## src/rtl/median_result_writer.sv

```systemverilog
// Write-back stage for the median filter: buffers {address, pixel} pairs in a
// small FIFO and drains them to frame memory over a req/ack handshake.
module median_result_writer #(
  parameter int DATA_W     = 8,
  parameter int ADDR_W     = 19,
  parameter int FIFO_DEPTH = 16,
  parameter int LAST_ADDR  = 307199
) (
  input  logic                            clk,
  input  logic                            rst,
  input  logic [DATA_W-1:0]               in_pixel,
  input  logic [ADDR_W-1:0]               in_address,
  input  logic                            in_valid,
  output logic [ADDR_W-1:0]               mem_addr,
  output logic [DATA_W-1:0]               mem_data,
  output logic                            mem_we,
  input  logic                            mem_ack,
  output logic                            frame_done,
  output logic [ADDR_W-1:0]               wr_count,
  output logic [$clog2(FIFO_DEPTH):0]     fifo_level,
  output logic                            overflow,
  output logic                            busy
);

  localparam int PTR_W = $clog2(FIFO_DEPTH);
  localparam int LVL_W = PTR_W + 1;

  typedef enum logic {IDLE, WRITE} state_t;

  state_t state, next_state;

  logic [ADDR_W+DATA_W-1:0] fifo_mem [FIFO_DEPTH];
  logic [PTR_W-1:0]         wr_ptr, rd_ptr;
  logic                     full, not_empty, pop, push, ack_accept;

  assign full       = (fifo_level == LVL_W'(FIFO_DEPTH));
  assign not_empty  = (fifo_level != '0);
  assign ack_accept = (state == WRITE) && mem_ack;
  // The output register is refilled whenever it is free or being freed.
  assign pop        = not_empty && ((state == IDLE) || ack_accept);
  assign push       = in_valid && (!full || pop);

  // NOTE: sequential state uses non-blocking (<=) so every register samples
  // pre-edge values regardless of process evaluation order.
  always_ff @(posedge clk or posedge rst) begin
    if (rst) state <= IDLE;
    else     state <= next_state;
  end

  // NOTE: next_state gets a default before the case so no path leaves it
  // unassigned, which would otherwise infer a latch.
  always_comb begin
    next_state = state;
    case (state)
      IDLE:    if (not_empty) next_state = WRITE;
      WRITE:   if (mem_ack && !not_empty) next_state = IDLE;
      default: next_state = IDLE;
    endcase
  end

  always_comb begin
    mem_we = (state == WRITE);
    busy   = not_empty | mem_we;
  end

  // NOTE: the storage array has no reset; emptiness is tracked by the
  // pointers and level alone, so stale contents are never observed.
  always_ff @(posedge clk) begin
    if (push) fifo_mem[wr_ptr] <= {in_address, in_pixel};
  end

  always_ff @(posedge clk or posedge rst) begin
    if (rst) begin
      wr_ptr     <= '0;
      rd_ptr     <= '0;
      fifo_level <= '0;
      overflow   <= 1'b0;
    end else begin
      if (push) wr_ptr <= wr_ptr + 1'b1;
      if (pop)  rd_ptr <= rd_ptr + 1'b1;
      if (push && !pop)      fifo_level <= fifo_level + 1'b1;
      else if (pop && !push) fifo_level <= fifo_level - 1'b1;
      if (in_valid && !push) overflow <= 1'b1;
    end
  end

  always_ff @(posedge clk or posedge rst) begin
    if (rst) begin
      mem_addr <= '0;
      mem_data <= '0;
    end else if (pop) begin
      {mem_addr, mem_data} <= fifo_mem[rd_ptr];
    end
  end

  always_ff @(posedge clk or posedge rst) begin
    if (rst) begin
      wr_count   <= '0;
      frame_done <= 1'b0;
    end else begin
      frame_done <= ack_accept && (mem_addr == ADDR_W'(LAST_ADDR));
      if (ack_accept) begin
        if (mem_addr == ADDR_W'(LAST_ADDR)) wr_count <= '0;
        else                                wr_count <= wr_count + 1'b1;
      end
    end
  end

endmodule

```

## config.mk

```make
export PLATFORM = asap7
export DESIGN_NAME = median_result_writer
export DESIGN_NICKNAME = d
export VERILOG_FILES = /design/src/rtl/median_result_writer.sv
export SDC_FILE = /design/constraint.sdc
export NUM_CORES = 1
export LEC_CHECK = 0
export BUFFER_PORTS_ARGS = -buffer_cell BUFx4_ASAP7_75t_R
export CORE_ASPECT_RATIO = 0.75
export CORE_MARGIN = 1
export CORE_UTILIZATION = 50
export CORNER = BC
export DETAILED_ROUTE_END_ITERATION = 6
export PLACE_DENSITY_LB_ADDON = 0.3
export SYNTH_ARGS = -nofsm -noshare
export SYNTH_HDL_FRONTEND = slang
export SYNTH_SLANG_ARGS = --single-unit
```

## constraint.sdc

```tcl
# times in ps, capacitances in fF
create_clock -name clk -period 289 [get_ports clk]
set_input_delay 28.9 -clock clk [delete_from_list [all_inputs] [get_ports clk]]
set_output_delay 28.9 -clock clk [all_outputs]
set_load 2 [all_outputs]
```

## asap7_excerpts/config.mk

```make
# From asap7/config.mk (excerpt)
# The design's config.mk overrides what is set with ?=.
export DONT_USE_CELLS          = *x1p*_ASAP7* *xp*_ASAP7*
export DONT_USE_CELLS          += SDF* ICG*
export PLACE_DENSITY ?= 0.60
export MIN_ROUTING_LAYER       ?= M2
export MIN_CLK_ROUTING_LAYER   ?= M4
export MAX_ROUTING_LAYER       ?= M7
```

## asap7_excerpts/tech.lef

```lef
# From asap7/lef/asap7_tech_1x_201209.lef (excerpt)
LAYER M2
  TYPE ROUTING ;
  DIRECTION HORIZONTAL ;
  WIDTH 0.018 ;
  PITCH 0.045 0.036 ;
END M2
LAYER M3
  TYPE ROUTING ;
  DIRECTION VERTICAL ;
  PITCH 0.036 ;
  WIDTH 0.018 ;
END M3
LAYER M4
  TYPE ROUTING ;
  DIRECTION HORIZONTAL ;
  PITCH 0.048 ;
  WIDTH 0.024 ;
END M4
LAYER M5
  TYPE ROUTING ;
  DIRECTION VERTICAL ;
  PITCH 0.048 ;
  WIDTH 0.024 ;
END M5
LAYER M6
  TYPE ROUTING ;
  DIRECTION HORIZONTAL ;
  PITCH 0.064 ;
  WIDTH 0.032 ;
END M6
LAYER M7
  TYPE ROUTING ;
  DIRECTION VERTICAL ;
  PITCH 0.064 ;
  WIDTH 0.032 ;
  TYPE ROUTING ;
  DIRECTION VERTICAL ;
END M7
# From asap7/lef/asap7sc7p5t_28_R_1x_220121a.lef (excerpt)
SITE asap7sc7p5t
  CLASS CORE ;
  SIZE 0.054 BY 0.270 ;
END asap7sc7p5t
```

## asap7_excerpts/setRC.tcl

```tcl
# From asap7/setRC.tcl (excerpt)
# kohm/um and fF/um, for estimates until the routed wires are extracted.
set_layer_rc -layer M2 -resistance 4.62311E-02 -capacitance 1.84542E-01
set_layer_rc -layer M3 -resistance 3.63251E-02 -capacitance 1.53955E-01
set_layer_rc -layer M4 -resistance 2.03083E-02 -capacitance 1.89434E-01
set_layer_rc -layer M5 -resistance 1.93005E-02 -capacitance 1.71593E-01
set_layer_rc -layer M6 -resistance 1.18619E-02 -capacitance 1.76146E-01
set_layer_rc -layer M7 -resistance 1.25311E-02 -capacitance 1.47030E-01
set_wire_rc -signal -resistance 3.23151E-02 -capacitance 1.73323E-01
set_wire_rc -clock -resistance 5.13971E-02 -capacitance 1.44549E-01
```

## asap7_excerpts/cells.lib

```liberty
/* Parts of the Liberty data used for synthesis and timing (excerpt, values as in the source).
   Cells: for some kinds of gate, the type with the most total area after synthesis of the first
   run. Some cells of the worst setup path after synthesis of the first run are included. Some of
   that path's arcs have their delay table, with only the index points near the path's slews and
   loads. Of an arc's conditions, only those that set its delay on the path are kept. Units and
   nominal conditions, the same in each file, are given once. Other cells, attributes and tables are
   omitted. */
/* asap7/lib/NLDM/asap7sc7p5t_AO_RVT_FF_nldm_211120.lib.gz */
library (asap7sc7p5t_AO_RVT_FF_nldm_211120) {
  delay_model : table_lookup;
  capacitive_load_unit (1,ff);
  leakage_power_unit : "1pW";
  time_unit : "1ps";
  voltage_unit : "1V";
  nom_temperature : 0;
  nom_voltage : 0.77;
  operating_conditions (PVT_0P77V_0C) {
    process : 1;
    temperature : 0;
    voltage : 0.77;
  }
  cell (AO21x1_ASAP7_75t_R) {
    area : 0.08748;
    leakage_power () {
      value : 82.0151;
    }
    pin (Y) {
      direction : output;
      function : "(A1 * A2) + (B)";
    }
    pin (A1) {
      direction : input;
      capacitance : 0.620008;
      rise_capacitance : 0.620008;
      fall_capacitance : 0.611597;
    }
    pin (A2) {
      direction : input;
      capacitance : 0.634173;
      rise_capacitance : 0.634173;
      fall_capacitance : 0.634001;
    }
    pin (B) {
      direction : input;
      capacitance : 0.634463;
      rise_capacitance : 0.626818;
      fall_capacitance : 0.634463;
    }
  }
}
/* asap7/lib/NLDM/asap7sc7p5t_INVBUF_RVT_FF_nldm_220122.lib.gz */
library (asap7sc7p5t_INVBUF_RVT_FF_nldm_211120) {
  lu_table_template (delay_template_7x7_x1) {
    variable_1 : input_net_transition;
    variable_2 : total_output_net_capacitance;
  }
  cell (BUFx3_ASAP7_75t_R) {
    area : 0.08748;
    pin (Y) {
      direction : output;
      function : "A";
      timing () {
        related_pin : "A";
        timing_sense : positive_unate;
        timing_type : combinational;
        cell_fall (delay_template_7x7_x1) {
          index_1 ("5, 10, 20");
          index_2 ("1.44, 2.88, 5.76");
          values ( \
            "12.1753, 13.7857, 16.5021", \
            "13.7892, 15.4008, 18.1104", \
            "16.8735, 18.4813, 21.196" \
          );
        }
      }
    }
    pin (A) {
      direction : input;
      capacitance : 0.693513;
      rise_capacitance : 0.693366;
      fall_capacitance : 0.693513;
    }
  }
}
/* asap7/lib/NLDM/asap7sc7p5t_SIMPLE_RVT_FF_nldm_211120.lib.gz */
library (asap7sc7p5t_SIMPLE_RVT_FF_nldm_250407) {
  lu_table_template (delay_template_7x7) {
    variable_1 : input_net_transition;
    variable_2 : total_output_net_capacitance;
  }
  cell (AND2x2_ASAP7_75t_R) {
    area : 0.08748;
    cell_leakage_power : 91.3895;
    leakage_power () {
      value : 91.3895;
    }
    pin (Y) {
      direction : output;
      function : "(A * B)";
    }
    pin (A) {
      direction : input;
      capacitance : 0.565527;
      rise_capacitance : 0.565527;
      fall_capacitance : 0.554236;
    }
    pin (B) {
      direction : input;
      capacitance : 0.577011;
      rise_capacitance : 0.576139;
      fall_capacitance : 0.577011;
    }
  }
  cell (FAx1_ASAP7_75t_R) {
    area : 0.20412;
    pin (CON) {
      direction : output;
      function : "(!A * !B) + (!A * !CI) + (!B * !CI)";
      timing () {
        related_pin : "CI";
        timing_sense : negative_unate;
        timing_type : combinational;
        when : "(!A * B)";
        cell_rise (delay_template_7x7) {
          index_1 ("5, 10, 20");
          index_2 ("1.44, 2.88, 5.76");
          values ( \
            "17.357, 24.9282, 39.8634", \
            "18.8075, 26.4331, 41.4159", \
            "21.8717, 29.5052, 44.5427" \
          );
        }
      }
    }
    pin (SN) {
      direction : output;
      function : "(A * B * !CI) + (A * !B * CI) + (!A * B * CI) + (!A * !B * !CI)";
    }
    pin (A) {
      direction : input;
      capacitance : 2.04328;
      rise_capacitance : 2.04328;
      fall_capacitance : 2.0414;
    }
    pin (B) {
      direction : input;
      capacitance : 2.24198;
      rise_capacitance : 2.23871;
      fall_capacitance : 2.24198;
    }
    pin (CI) {
      direction : input;
      capacitance : 1.65129;
      rise_capacitance : 1.64904;
      fall_capacitance : 1.65129;
    }
  }
  cell (NOR2x1_ASAP7_75t_R) {
    area : 0.08748;
    cell_leakage_power : 45.8729;
    leakage_power () {
      value : 45.8729;
    }
    pin (Y) {
      direction : output;
      function : "(!A * !B)";
      timing () {
        related_pin : "B";
        timing_sense : negative_unate;
        timing_type : combinational;
        cell_fall (delay_template_7x7) {
          index_1 ("20, 40");
          index_2 ("0.72, 1.44");
          values ( \
            "8.81029, 11.4265", \
            "11.1162, 14.5169" \
          );
        }
      }
    }
    pin (A) {
      direction : input;
      capacitance : 1.08944;
      rise_capacitance : 1.05275;
      fall_capacitance : 1.08944;
    }
    pin (B) {
      direction : input;
      capacitance : 1.10419;
      rise_capacitance : 1.10419;
      fall_capacitance : 1.10223;
    }
  }
  cell (XNOR2x1_ASAP7_75t_R) {
    area : 0.17496;
    pin (Y) {
      direction : output;
      function : "(A * B) + (!A * !B)";
      timing () {
        related_pin : "B";
        timing_sense : non_unate;
        timing_type : combinational;
        cell_rise (delay_template_7x7) {
          index_1 ("10, 20");
          index_2 ("0.72, 1.44");
          values ( \
            "8.69749, 10.626", \
            "10.4827, 12.7339" \
          );
        }
      }
    }
    pin (A) {
      direction : input;
      capacitance : 1.68122;
      rise_capacitance : 1.63658;
      fall_capacitance : 1.68122;
    }
    pin (B) {
      direction : input;
      capacitance : 1.69924;
      rise_capacitance : 1.68495;
      fall_capacitance : 1.69924;
    }
  }
}
/* asap7/lib/NLDM/asap7sc7p5t_SEQ_RVT_FF_nldm_220123.lib */
library (asap7sc7p5t_SEQ_RVT_FF_nldm_220123) {
  lu_table_template (delay_template_7x7) {
    variable_1 : input_net_transition;
    variable_2 : total_output_net_capacitance;
  }
  cell (DFFASRHQNx1_ASAP7_75t_R) {
    area : 0.37908;
    pin (QN) {
      direction : output;
      function : "IQN";
      timing () {
        related_pin : "CLK";
        timing_sense : non_unate;
        timing_type : rising_edge;
        cell_rise (delay_template_7x7) {
          index_1 ("5, 10, 20");
          index_2 ("2.88, 5.76");
          values ( \
            "46.3054, 55.9834", \
            "47.8334, 57.5094", \
            "50.5411, 60.2201" \
          );
        }
      }
    }
    pin (CLK) {
      direction : input;
      capacitance : 0.503152;
      rise_capacitance : 0.503152;
      fall_capacitance : 0.502958;
    }
    pin (D) {
      direction : input;
      capacitance : 0.623429;
      rise_capacitance : 0.623429;
      fall_capacitance : 0.620511;
    }
    pin (RESETN) {
      direction : input;
      capacitance : 0.802909;
      rise_capacitance : 0.802909;
      fall_capacitance : 0.800303;
    }
    pin (SETN) {
      direction : input;
      capacitance : 1.16446;
      rise_capacitance : 1.16211;
      fall_capacitance : 1.16446;
    }
    ff (IQN,IQNN) {
      clear : "!SETN";
      clocked_on : "CLK";
      next_state : "!D";
      preset : "!RESETN";
    }
  }
  cell (DFFHQNx1_ASAP7_75t_R) {
    area : 0.2916;
    leakage_power () {
      value : 150.698;
    }
    pin (QN) {
      direction : output;
      function : "IQN";
    }
    pin (CLK) {
      direction : input;
      capacitance : 0.52201;
      rise_capacitance : 0.517449;
      fall_capacitance : 0.52201;
    }
    pin (D) {
      direction : input;
      capacitance : 0.62135;
      rise_capacitance : 0.62135;
      fall_capacitance : 0.619256;
    }
    ff (IQN,IQNN) {
      clocked_on : "CLK";
      next_state : "!D";
    }
  }
}
```

Cells and area after synthesis of the first run, for the excerpt's cell types
{"cell_type": "DFFHQNx1", "count": 432, "total_area_um2": 125.971}
{"cell_type": "AO21x1", "count": 475, "total_area_um2": 41.553}
{"cell_type": "NOR2x1", "count": 276, "total_area_um2": 24.144}
{"cell_type": "DFFASRHQNx1", "count": 62, "total_area_um2": 23.503}
{"cell_type": "AND2x2", "count": 229, "total_area_um2": 20.033}
{"cell_type": "BUFx3", "count": 66, "total_area_um2": 5.774}
{"cell_type": "XNOR2x1", "count": 2, "total_area_um2": 0.350}
{"cell_type": "FAx1", "count": 1, "total_area_um2": 0.204}
{"cell_type": "types not in the excerpt (32)", "count": 857, "total_area_um2": 93.356}
{"cell_type": "all cells", "count": 2400, "total_area_um2": 334.888}

Slew, load and delay along the worst setup path after synthesis of the first run
No wires, ideal clock.
{"block": "synth_launch", "path_type": "reg2reg", "launch_clock_arrival_ps": 0.0}
{"cell_type": "DFFASRHQNx1", "pins": "CLK -> QN", "edge_in_out": "rise -> rise", "input_slew_ps": 0.0, "fanout": 5, "load_cap_fF": 5.22, "cell_delay_ps": 52.6, "t_out_ps": 52.6}
{"cell_type": "AND4x2", "pins": "C -> Y", "edge_in_out": "rise -> rise", "input_slew_ps": 40.8, "fanout": 5, "load_cap_fF": 5.01, "cell_delay_ps": 38.2, "t_out_ps": 90.8}
{"cell_type": "NAND2x2", "pins": "A -> Y", "edge_in_out": "rise -> fall", "input_slew_ps": 23.3, "fanout": 10, "load_cap_fF": 8.32, "cell_delay_ps": 16.1, "t_out_ps": 106.9}
{"cell_type": "BUFx12f", "pins": "A -> Y", "edge_in_out": "fall -> fall", "input_slew_ps": 23.7, "fanout": 10, "load_cap_fF": 10.37, "cell_delay_ps": 19.1, "t_out_ps": 126.0}
{"cell_type": "AND3x1", "pins": "C -> Y", "edge_in_out": "fall -> fall", "input_slew_ps": 9.3, "fanout": 1, "load_cap_fF": 0.69, "cell_delay_ps": 12.8, "t_out_ps": 138.8}
{"cell_type": "BUFx3", "pins": "A -> Y", "edge_in_out": "fall -> fall", "input_slew_ps": 6.1, "fanout": 4, "load_cap_fF": 3.81, "cell_delay_ps": 15.0, "t_out_ps": 153.8}
{"cell_type": "FAx1", "pins": "CI -> CON", "edge_in_out": "fall -> rise", "input_slew_ps": 9.7, "fanout": 2, "load_cap_fF": 1.52, "cell_delay_ps": 19.1, "t_out_ps": 172.9}
{"cell_type": "NOR2x1", "pins": "B -> Y", "edge_in_out": "rise -> fall", "input_slew_ps": 36.6, "fanout": 1, "load_cap_fF": 0.43, "cell_delay_ps": 9.4, "t_out_ps": 182.4}
{"cell_type": "AO22x1", "pins": "B1 -> Y", "edge_in_out": "fall -> fall", "input_slew_ps": 10.6, "fanout": 1, "load_cap_fF": 1.70, "cell_delay_ps": 22.6, "t_out_ps": 204.9}
{"cell_type": "XNOR2x1", "pins": "B -> Y", "edge_in_out": "fall -> rise", "input_slew_ps": 13.3, "fanout": 1, "load_cap_fF": 0.62, "cell_delay_ps": 9.0, "t_out_ps": 213.9}
{"block": "synth_path_end", "arrival_time_ps": 213.9, "required_ps": 273.6, "slack_ps": 59.6}

==> results.md, run 1 <==
STA:
- Headroom to the max-slew limit came out at 0.612.
- The aggregate negative setup slack is 0 ps.
- Clock skew on the completed layout was measured at ~9 ps.
- The transition time of the tightest slew-check pin is between 100 and 150 ps.
- The setup violation total in the final timing report is 0.
- Across all setup checks in the final design, the least slack found is 33.3 ps.
- The share of the cycle needed by the critical path after routing is 0.885.
- The number of pins with negative max-slew slack in the final report came to 0.
- The upper clock frequency limit is slightly below 4 GHz.
- The number of failing hold endpoints at the final stage is 0.
- For the finished layout, the period the worst path requires is ~260 ps.
- Setup repair after global routing left no endpoint under its margin.

Final layout:
- The final layout contains 2513 nets.
- Compared with the post-synthesis result, the final layout area differs by 5.52%.
- The number of fill cells in the layout is roughly 3200.
- After routing the design area is 353 um^2.
- The area occupied by multi-input gates is between 150 and 200 um^2.
- The antenna diode count is 0.
- The fraction of layout cells with a size suffix above 1 is 0.307.
- The register cell area after layout is between 100 and 150 um^2.

Run:
- Max-cap violations in this run came to 0.

Global routing:
- The first global-routing pass estimated roughly 11000 um of wire.
- The number of global-route vias before repair is between 15000 and 20000.
- The total overflow left after global routing is 0.
- The maximum number of pins on one net before global-route repair is 87.
- The all-layer global routing usage is 0.109.

Clock tree:
- For this design, the CTS-stage hold fixing added 75 buffers.
- The insertion delay of the later-clocked pin in the worst-skew pair is between 70 and 80 ps.
- The number of setup buffers added after CTS is 0.
- The number of clock sinks is 494.
- The total of cells resized after clock tree synthesis is 0.
- Buffers inserted during clock tree synthesis total 25.
- The number of H-tree levels is 1.
- The number of buffers on the longest clock path is 3.
- TritonCTS built the clock tree.
- After clock tree synthesis, the clock-pin slew on the worst setup and hold paths is 16 ps.
- The tree is rooted in a BUFx8_ASAP7_75t_R.

Setup path:
- The largest single stage delay on the critical path is 57 ps.
- The critical path arrival is 316 ps.
- The setup check on the worst reg-to-reg path leaves a slack of 33 ps.
- The critical path is of the reg -> reg type.
- The kind of end point of the critical path is a register.
- The slowest stage of the critical path is the DFFASRHQNx1_ASAP7_75t_R cell.
- Walking the worst path, the cells encountered are AND4x2 > NAND2x2 > AND4x2 > BUFx6f > NAND2x2 > OAI21x1.
- The worst setup path is launched from a register.
- In this run the worst setup path begins at fifo_level[1]$_DFFE_PP0P_.
- The critical-path maximum fanout is 19.
- The launch instance of the worst register-to-register path is fifo_level[1]$_DFFE_PP0P_.
- The data required time of the critical path is between 300 and 400 ps.

Pwr:
- For this design the ratio of total power to cell area is ~40000 nW/um^2.
- Across the VDD grid, the largest voltage drop is about 13 mV.
- For this design the static power due to leakage is between 200 and 250 nW.

Synthesis:
- The mapped netlist covers ~330 um^2.
- The simple logic cell fraction of the synthesized area is 0.216.
- Of the total synthesized cell area, the portion taken by full adders, half adders and majority gates is 0.00100.
- The synthesized-area fraction occupied by ao, oa, aoi and oai cells was 0.247.
- The unique cell type count in the Yosys netlist is 40.
- The count of state elements after synthesis is 494.
- After synthesis, the largest family of logic cells by area is compound AO/OA/AOI/OAI gates.
- The xor-xnor portion of the synthesized cell area is 0.00727.
- The register area share after synthesis is 0.446.
- The average instance in the mapped netlist occupies around 0.14 um^2.
- In the synthesized netlist the dominant register cell turns out to be DFFHQNx1_ASAP7_75t_R.
- The number of warnings issued by yosys is 1.
- The count of mapped cells out of synthesis is 2400.
- For this run, asynchronously set or reset flops after synthesis account for 0.126.

Routing:
- The via count normalized by instance count is ~8.0.
- The detailed-route via count is between 20000 and 25000.
- The residual antenna-violating net count after detailed routing is 0.
- The number of detailed-route iterations in the first pass is 5.
- Summed over all layers, the routed wires come to around 7100 um.
- The final routed DRC violation total is 0.
- The first routing iteration left 615 violations.
- Dividing the detail-routed wire length by the instance count gives roughly 2.6 um.

Placement:
- The pre-CTS worst setup slack is about 42 ps.
- The final estimated routing congestion in global placement is 0.566.
- The count of input and output buffers is 85.
- The post-detailed-placement half-perimeter wirelength is approximately 4500 um.
- The area of placed instances is 337 um^2.

Status:
- The flow ran to the end, and the final reports show no timing, DRC or antenna violations.

Die:
- After floorplanning, the core was sized to cover 660 um^2.
- The die height is 24.4 um.
- The area of the die is 778 um^2.
- The number of I/O pins is between 80 and 90.
- The die span in x is ~32 um.
- The row count is approximately 80.
- The initial utilization of the core area, before any placement, comes to 0.507.

Hold path:
- The classification of the worst-slack hold path is in -> async.
cells in the mapped netlist (13+ instances only):
cell / n / area, um^2
BUFx6f_ASAP7_75t_R: 14 / 2.04
AO221x1_ASAP7_75t_R: 105 / 15.3
AND2x2_ASAP7_75t_R: 229 / 20.0
BUFx3_ASAP7_75t_R: 66 / 5.77
AND3x1_ASAP7_75t_R: 24 / 2.10
NOR2x2_ASAP7_75t_R: 60 / 8.75
NOR2x1_ASAP7_75t_R: 276 / 24.1
OAI21x1_ASAP7_75t_R: 85 / 9.91
AO21x2_ASAP7_75t_R: 70 / 7.14
DFFASRHQNx1_ASAP7_75t_R: 62 / 23.5
XNOR2x2_ASAP7_75t_R: 13 / 2.08
DFFHQNx1_ASAP7_75t_R: 432 / 126
INVx1_ASAP7_75t_R: 83 / 3.63
NAND2x2_ASAP7_75t_R: 24 / 3.50
OA21x2_ASAP7_75t_R: 31 / 3.16
BUFx12f_ASAP7_75t_R: 19 / 4.99
AO21x1_ASAP7_75t_R: 475 / 41.6
NAND2x1_ASAP7_75t_R: 97 / 8.49
OA222x2_ASAP7_75t_R: 26 / 4.55
BUFx2_ASAP7_75t_R: 130 / 9.48
OR4x1_ASAP7_75t_R: 17 / 1.74
sequential cells by signal, indices dropped and copies added, names as in the netlist:
signal,count
fifo_level,5
fifo_mem,432
frame_done,1
mem_addr,19
mem_data,8
mem_we,1
overflow,1
rd_ptr,4
wr_count,19
wr_ptr,4
report_power, final:
part	leakage, nW	internal, mW	switching, mW
logic	127	3.53	2.61
registers	73.0	5.03	1.10
clock network	10.3	0.982	0.915
critical path: cells and delay by family (launching register included):
kind                   cells  cell delay (ps)
AOI/OAI and AO/OA          1                7
buffers and inverters      1               29
DFF                        1               57
and+or+nand+nor            4              124
path summary, 6_finish.rpt:
check                      cells after the start                    endpoint
min in group clk                               5  fifo_mem[13][15]$_DFFE_PP_
max                                            6  fifo_mem[12][20]$_DFFE_PP_
min                                            4     wr_count[4]$_DFFE_PP0P_
min reg2reg                                    1  fifo_mem[12][16]$_DFFE_PP_
max in group asynchronous                      5    mem_addr[16]$_DFFE_PP0P_
max reg2reg                                    6  fifo_mem[12][20]$_DFFE_PP_
stage by stage:
stage | power, mW | hold slack (ps) | std cells | utilization
floorplan | 11.6 | 33.0 | 2461 | -
global placement | 12.2 | 33.8 | 2582 | 0.511
detailed placement | 12.3 | 34.1 | 2582 | 0.511
CTS | 14.2 | 0.347 | 2702 | 0.535
global route | 14.6 | 0.397 | 2705 | 0.535
finish | 14.2 | 1.09 | 2705 | 0.535
cell type report:
class	instances	area share
timing repair buffer	230	0.0628
inverter	93	0.0120
multi-input combinational	1575	0.447
tap	206	0.0170
clock inverter	8	0.00190
clock buffer	37	0.0281
sequential	494	0.423
tie	62	0.00767
layer usage:
metal  track usage  wire (um)  vias up
M7               0          0        -
M6               0          0        0
M5          0.0122        130        0
M4          0.0178        776      116
M3           0.222       3440     1358
M2           0.276       2810    12100
M1               -          -     8176
kinds of logic (layout without fill, tap and decap cells):
family                     after synthesis  in the layout
other                                    1             62
DFF                                    494            494
buffers and inverters                  330            368
and+or+nand+nor                        756            756
xor gates and xnor gates                15             15
adders and majority gates                2              2
AOI/OAI and AO/OA                      802            802
placed cells by master (no fill, tap or decap), types with 5 or more instances in the layout:
cell type,n
AND2x2_ASAP7_75t_R,229
AND3x1_ASAP7_75t_R,16
AND3x2_ASAP7_75t_R,8
AND4x2_ASAP7_75t_R,5
AO21x1_ASAP7_75t_R,475
AO21x2_ASAP7_75t_R,70
AO221x1_ASAP7_75t_R,105
BUFx16f_ASAP7_75t_R,22
BUFx2_ASAP7_75t_R,81
BUFx3_ASAP7_75t_R,33
BUFx4_ASAP7_75t_R,85
BUFx6f_ASAP7_75t_R,35
DFFASRHQNx1_ASAP7_75t_R,62
DFFHQNx1_ASAP7_75t_R,432
INVx1_ASAP7_75t_R,81
INVx2_ASAP7_75t_R,11
INVx3_ASAP7_75t_R,6
NAND2x1_ASAP7_75t_R,97
NAND2x2_ASAP7_75t_R,24
NOR2x1_ASAP7_75t_R,276
NOR2x2_ASAP7_75t_R,60
OA21x2_ASAP7_75t_R,31
OA222x2_ASAP7_75t_R,26
OAI21x1_ASAP7_75t_R,85
OR3x1_ASAP7_75t_R,10
OR4x1_ASAP7_75t_R,17
TIEHIx1_ASAP7_75t_R,62
XNOR2x2_ASAP7_75t_R,13
No activity file was read; power rests on OpenSTA's default activity.
==> inputs of run 2 (changes only) <==
CTS_BUF_LIST = BUFx8_ASAP7_75t_R   (was not set)
clock period = 280 ps   (was 289 ps; I/O delays follow)
==> run 2 against run 1 <==
The run now ends with negative setup slack unresolved. Sequential share of layout area fell by 0.11 points. Non-clock buffer count is 16 lower. Via count up 1.6%. Critical endpoint is now mem_addr[7]$_DFFE_PP0P_. Largest power group unchanged.
==> results.md, run 2 (synthesis results as in run 1) <==
STA:
- Setup slack on the critical path of the routed design comes to -41.7 ps.
- Timing would allow up to slightly above 3 GHz.
- Setup repair after global routing left no endpoint under its margin.
- The worst slew slack as a fraction of its limit is 0.0557.
- The share of the cycle needed by the critical path after routing is 1.15.
- The number of failing hold endpoints at the final stage came to 0.
- At the pin with the least slew margin, the transition time is 302 ps.
- For the final database, setup skew stands at approximately 5.6 ps.
- Adding up every negative setup slack in the final design gives -564 ps.
- The minimum period implied by the final worst setup slack is roughly 320 ps.
- Setup violations remaining at the end of the flow were counted as 18.
- The number of pins with negative max-slew slack in the final report came to 0.

Final layout:
- The register cell area after layout is between 100 and 150 um^2.
- The count of non-filler cells in the finished layout is 2742.
- The repair_antennas step left the layout with diodes totalling 0.
- The library cells used most frequently in the layout, excluding fill and tap cells, are AO21x1_ASAP7_75t_R (475), DFFHQNx1_ASAP7_75t_R (432), NOR2x1_ASAP7_75t_R (276).
- The total non-filler cell area in the finished layout is between 300 and 400 um^2.
- The multi-input combinational cells in the finished layout cover a total of around 160 um^2.
- The register with the most flip-flops in the layout has 432 of them.
- The number of nets in the finished design is roughly 2500.
- The top register by number of flip-flops is fifo_mem.
- From synthesis to final layout, the design area changed by 5.80%.
- The largest registers in the layout are fifo_mem x432, mem_addr x19, wr_count x19.
- At the end of the flow the core is filled with cells to 0.537.
- The fraction of layout cells with a size suffix above 1 is 0.301.
- Leaving out fill and tap cells, the most frequent cell in the layout is AO21x1_ASAP7_75t_R.
- The number of fill cells in the layout is approximately 3200.

Routing:
- The detailed-route via count is 22100.
- The first routing iteration left approximately 550 violations.
- Summed over all nets, wire length on M3 after detailed routing comes to 3450 um.
- The residual antenna-violating net count after detailed routing is 0.
- After detailed routing, the total wire length is 7420 um.
- For this block, wires on M2 add up to ~3000 um.
- The number of detailed-route iterations in the first pass is 4.
- After detailed routing, the M4 layer carries a little under 800 um of wire.
- The final routed DRC violation total is 0.
- After detailed routing, the average wire length per cell comes to between 2 and 3 um.
- Dividing the detail-routed via count by the number of cells gives approximately 8.

Placement:
- The count of input and output buffers is 85.
- After detailed placement, the total cell area comes to 339 um^2.
- The cell count after placement is ~2600.
- The post-detailed-placement half-perimeter wirelength is 4710 um.
- The final estimated routing congestion in global placement is between 0.5 and 0.6.

Clock tree:
- The longest clock path from root to sink contains 3 buffers.
- Counting the buffers created by CTS gives 53.
- TritonCTS built the clock tree.
- The total of cells resized after clock tree synthesis is 0.
- The insertion delay of the later-clocked pin in the worst-skew pair is between 60 and 70 ps.
- The tree is rooted in a BUFx8_ASAP7_75t_R.
- Counting every sink on the clock net gives between 400 and 500.
- Clock-pin slew was measured on the worst setup and hold paths at approximately 12 ps.
- The H-tree generated during clock tree synthesis spans 2 levels.

Setup path:
- The critical path class is reg -> reg.
- The maximum single-stage delay on the critical path is between 50 and 60 ps.
- The data required time of the critical path is approximately 330 ps.
- In this design, the largest share of critical-path delay is due to compound AO/OA/AOI/OAI gates.
- The worst-case register-to-register setup slack is -42 ps.
- Traced cell by cell, the critical path runs through BUFx3 > BUFx24 > AND2x2 > AO21x1 > AO221x1 > OA222x2 > INVx1.
- The kind of end point of the critical path is a register.
- Along the worst path, the maximum fanout reaches between 90 and 100.
- The worst setup path is launched from a register.
- The slowest cell on the critical path is AND2x2_ASAP7_75t_R.
- The count of buffering cells on the critical path with inverters included is 3.
- For the worst setup path, the data arrival time is 375 ps.
- Counting cells, the worst reg-to-reg path comes to 7.
- In this run the number of cells on the critical path is 7.

Pwr:
- The maximum vdd ir drop is between 10 and 15 mV.
- The leakage power summed over all cells is around 210 nW.
- The areal power density over the cells is just over 40000 nW/um^2.

Die:
- The die height is 24.4 um.
- The initial core utilization is 0.507.
- Row generation in the floorplan step produced just over 80 rows.
- The number of I/O pins is 86.
- Measured along the x axis, the die boundary spans between 30 and 40 um.
- The die covers between 700 and 800 um^2.
- The total area inside the core boundary comes to 660 um^2.

Global routing:
- The number of global-route vias before repair is ~20000.
- In the global route stage, overall resource usage came out at 0.114.
- The wire length of the first global-routing pass is between 10000 and 15000 um.
- The aggregate global routing overflow is 0.
- Entering global routing, the biggest net connects roughly 110 pins.

Run:
- Across the run, the number of max-cap violations was 0.

Status:
- The checks that failed: negative setup slack.
- The flow ran to the end, but the final reports show violations.

Hold path:
- The worst hold path was traced through 3 stages.
- The classification of the worst-slack hold path is in -> reg.
-- run 2: path summary, 6_finish.rpt --
path / start / to
max reg2reg: rd_ptr[0]$_DFFE_PP0P_ / mem_addr[7]$_DFFE_PP0P_
max in group asynchronous: rst / mem_addr[10]$_DFFE_PP0P_
min in group asynchronous: rst / wr_count[11]$_DFFE_PP0P_
min: in_pixel[5] / fifo_mem[6][5]$_DFFE_PP_
min reg2reg: fifo_mem[14][21]$_DFFE_PP_ / fifo_mem[14][21]$_DFFE_PP_
max: rd_ptr[0]$_DFFE_PP0P_ / mem_addr[7]$_DFFE_PP0P_
-- run 2: cell type report --
type | instances | area share
Multi-Input combinational cell | 1575 | 0.446
Timing Repair Buffer | 214 | 0.0619
Tie cell | 62 | 0.00765
Tap cell | 206 | 0.0170
Sequential cell | 494 | 0.422
Inverter | 93 | 0.0120
Clock buffer | 57 | 0.0281
Clock inverter | 41 | 0.00518
-- run 2: through the flow --
step	hold slack [ps]	worst slack (ps)	power, mW
final	4.18	-41.7	14.7
after global routing	0.411	14.8	15.1
after CTS	0.00536	31.4	14.6
after detailed placement	34.2	40.7	12.8
after global placement	33.7	42.5	12.7
after floorplan	33.0	50.6	11.9
-- run 2: timing repair --
item,CTS,global route
hold buffers,52,0
setup buffers,0,1
endpoints found under the hold margin,468,0
endpoints found under the setup margin,0,1
-- run 2: power by group --
part / internal (mW) / switching [mW] / leakage [nW]
Clock: 0.948 / 0.940 / 9.39
Sequential: 5.21 / 1.13 / 73.0
Combinational: 3.74 / 2.73 / 127
Total: 9.90 / 4.80 / 209
-- run 2: per-layer routing --
layer | share of wire | up-vias | GRT usage
M5 | 0.024 | 4 | 0.0201
M6 | 0.00013 | 0 | 0
M3 | 0.47 | 1348 | 0.224
M1 | - | 8225 | -
M4 | 0.11 | 171 | 0.0218
M7 | 0 | - | 0
M2 | 0.40 | 12300 | 0.290
-- run 2: worst reg2reg max path, delay by kind of cell (launching register included) --
kind | cells | stage delay (ps)
AO/OA/AOI/OAI | 3 | 63
buffers and inverters | 3 | 52
flip-flops | 1 | 53
AND/OR/NAND/NOR | 1 | 140
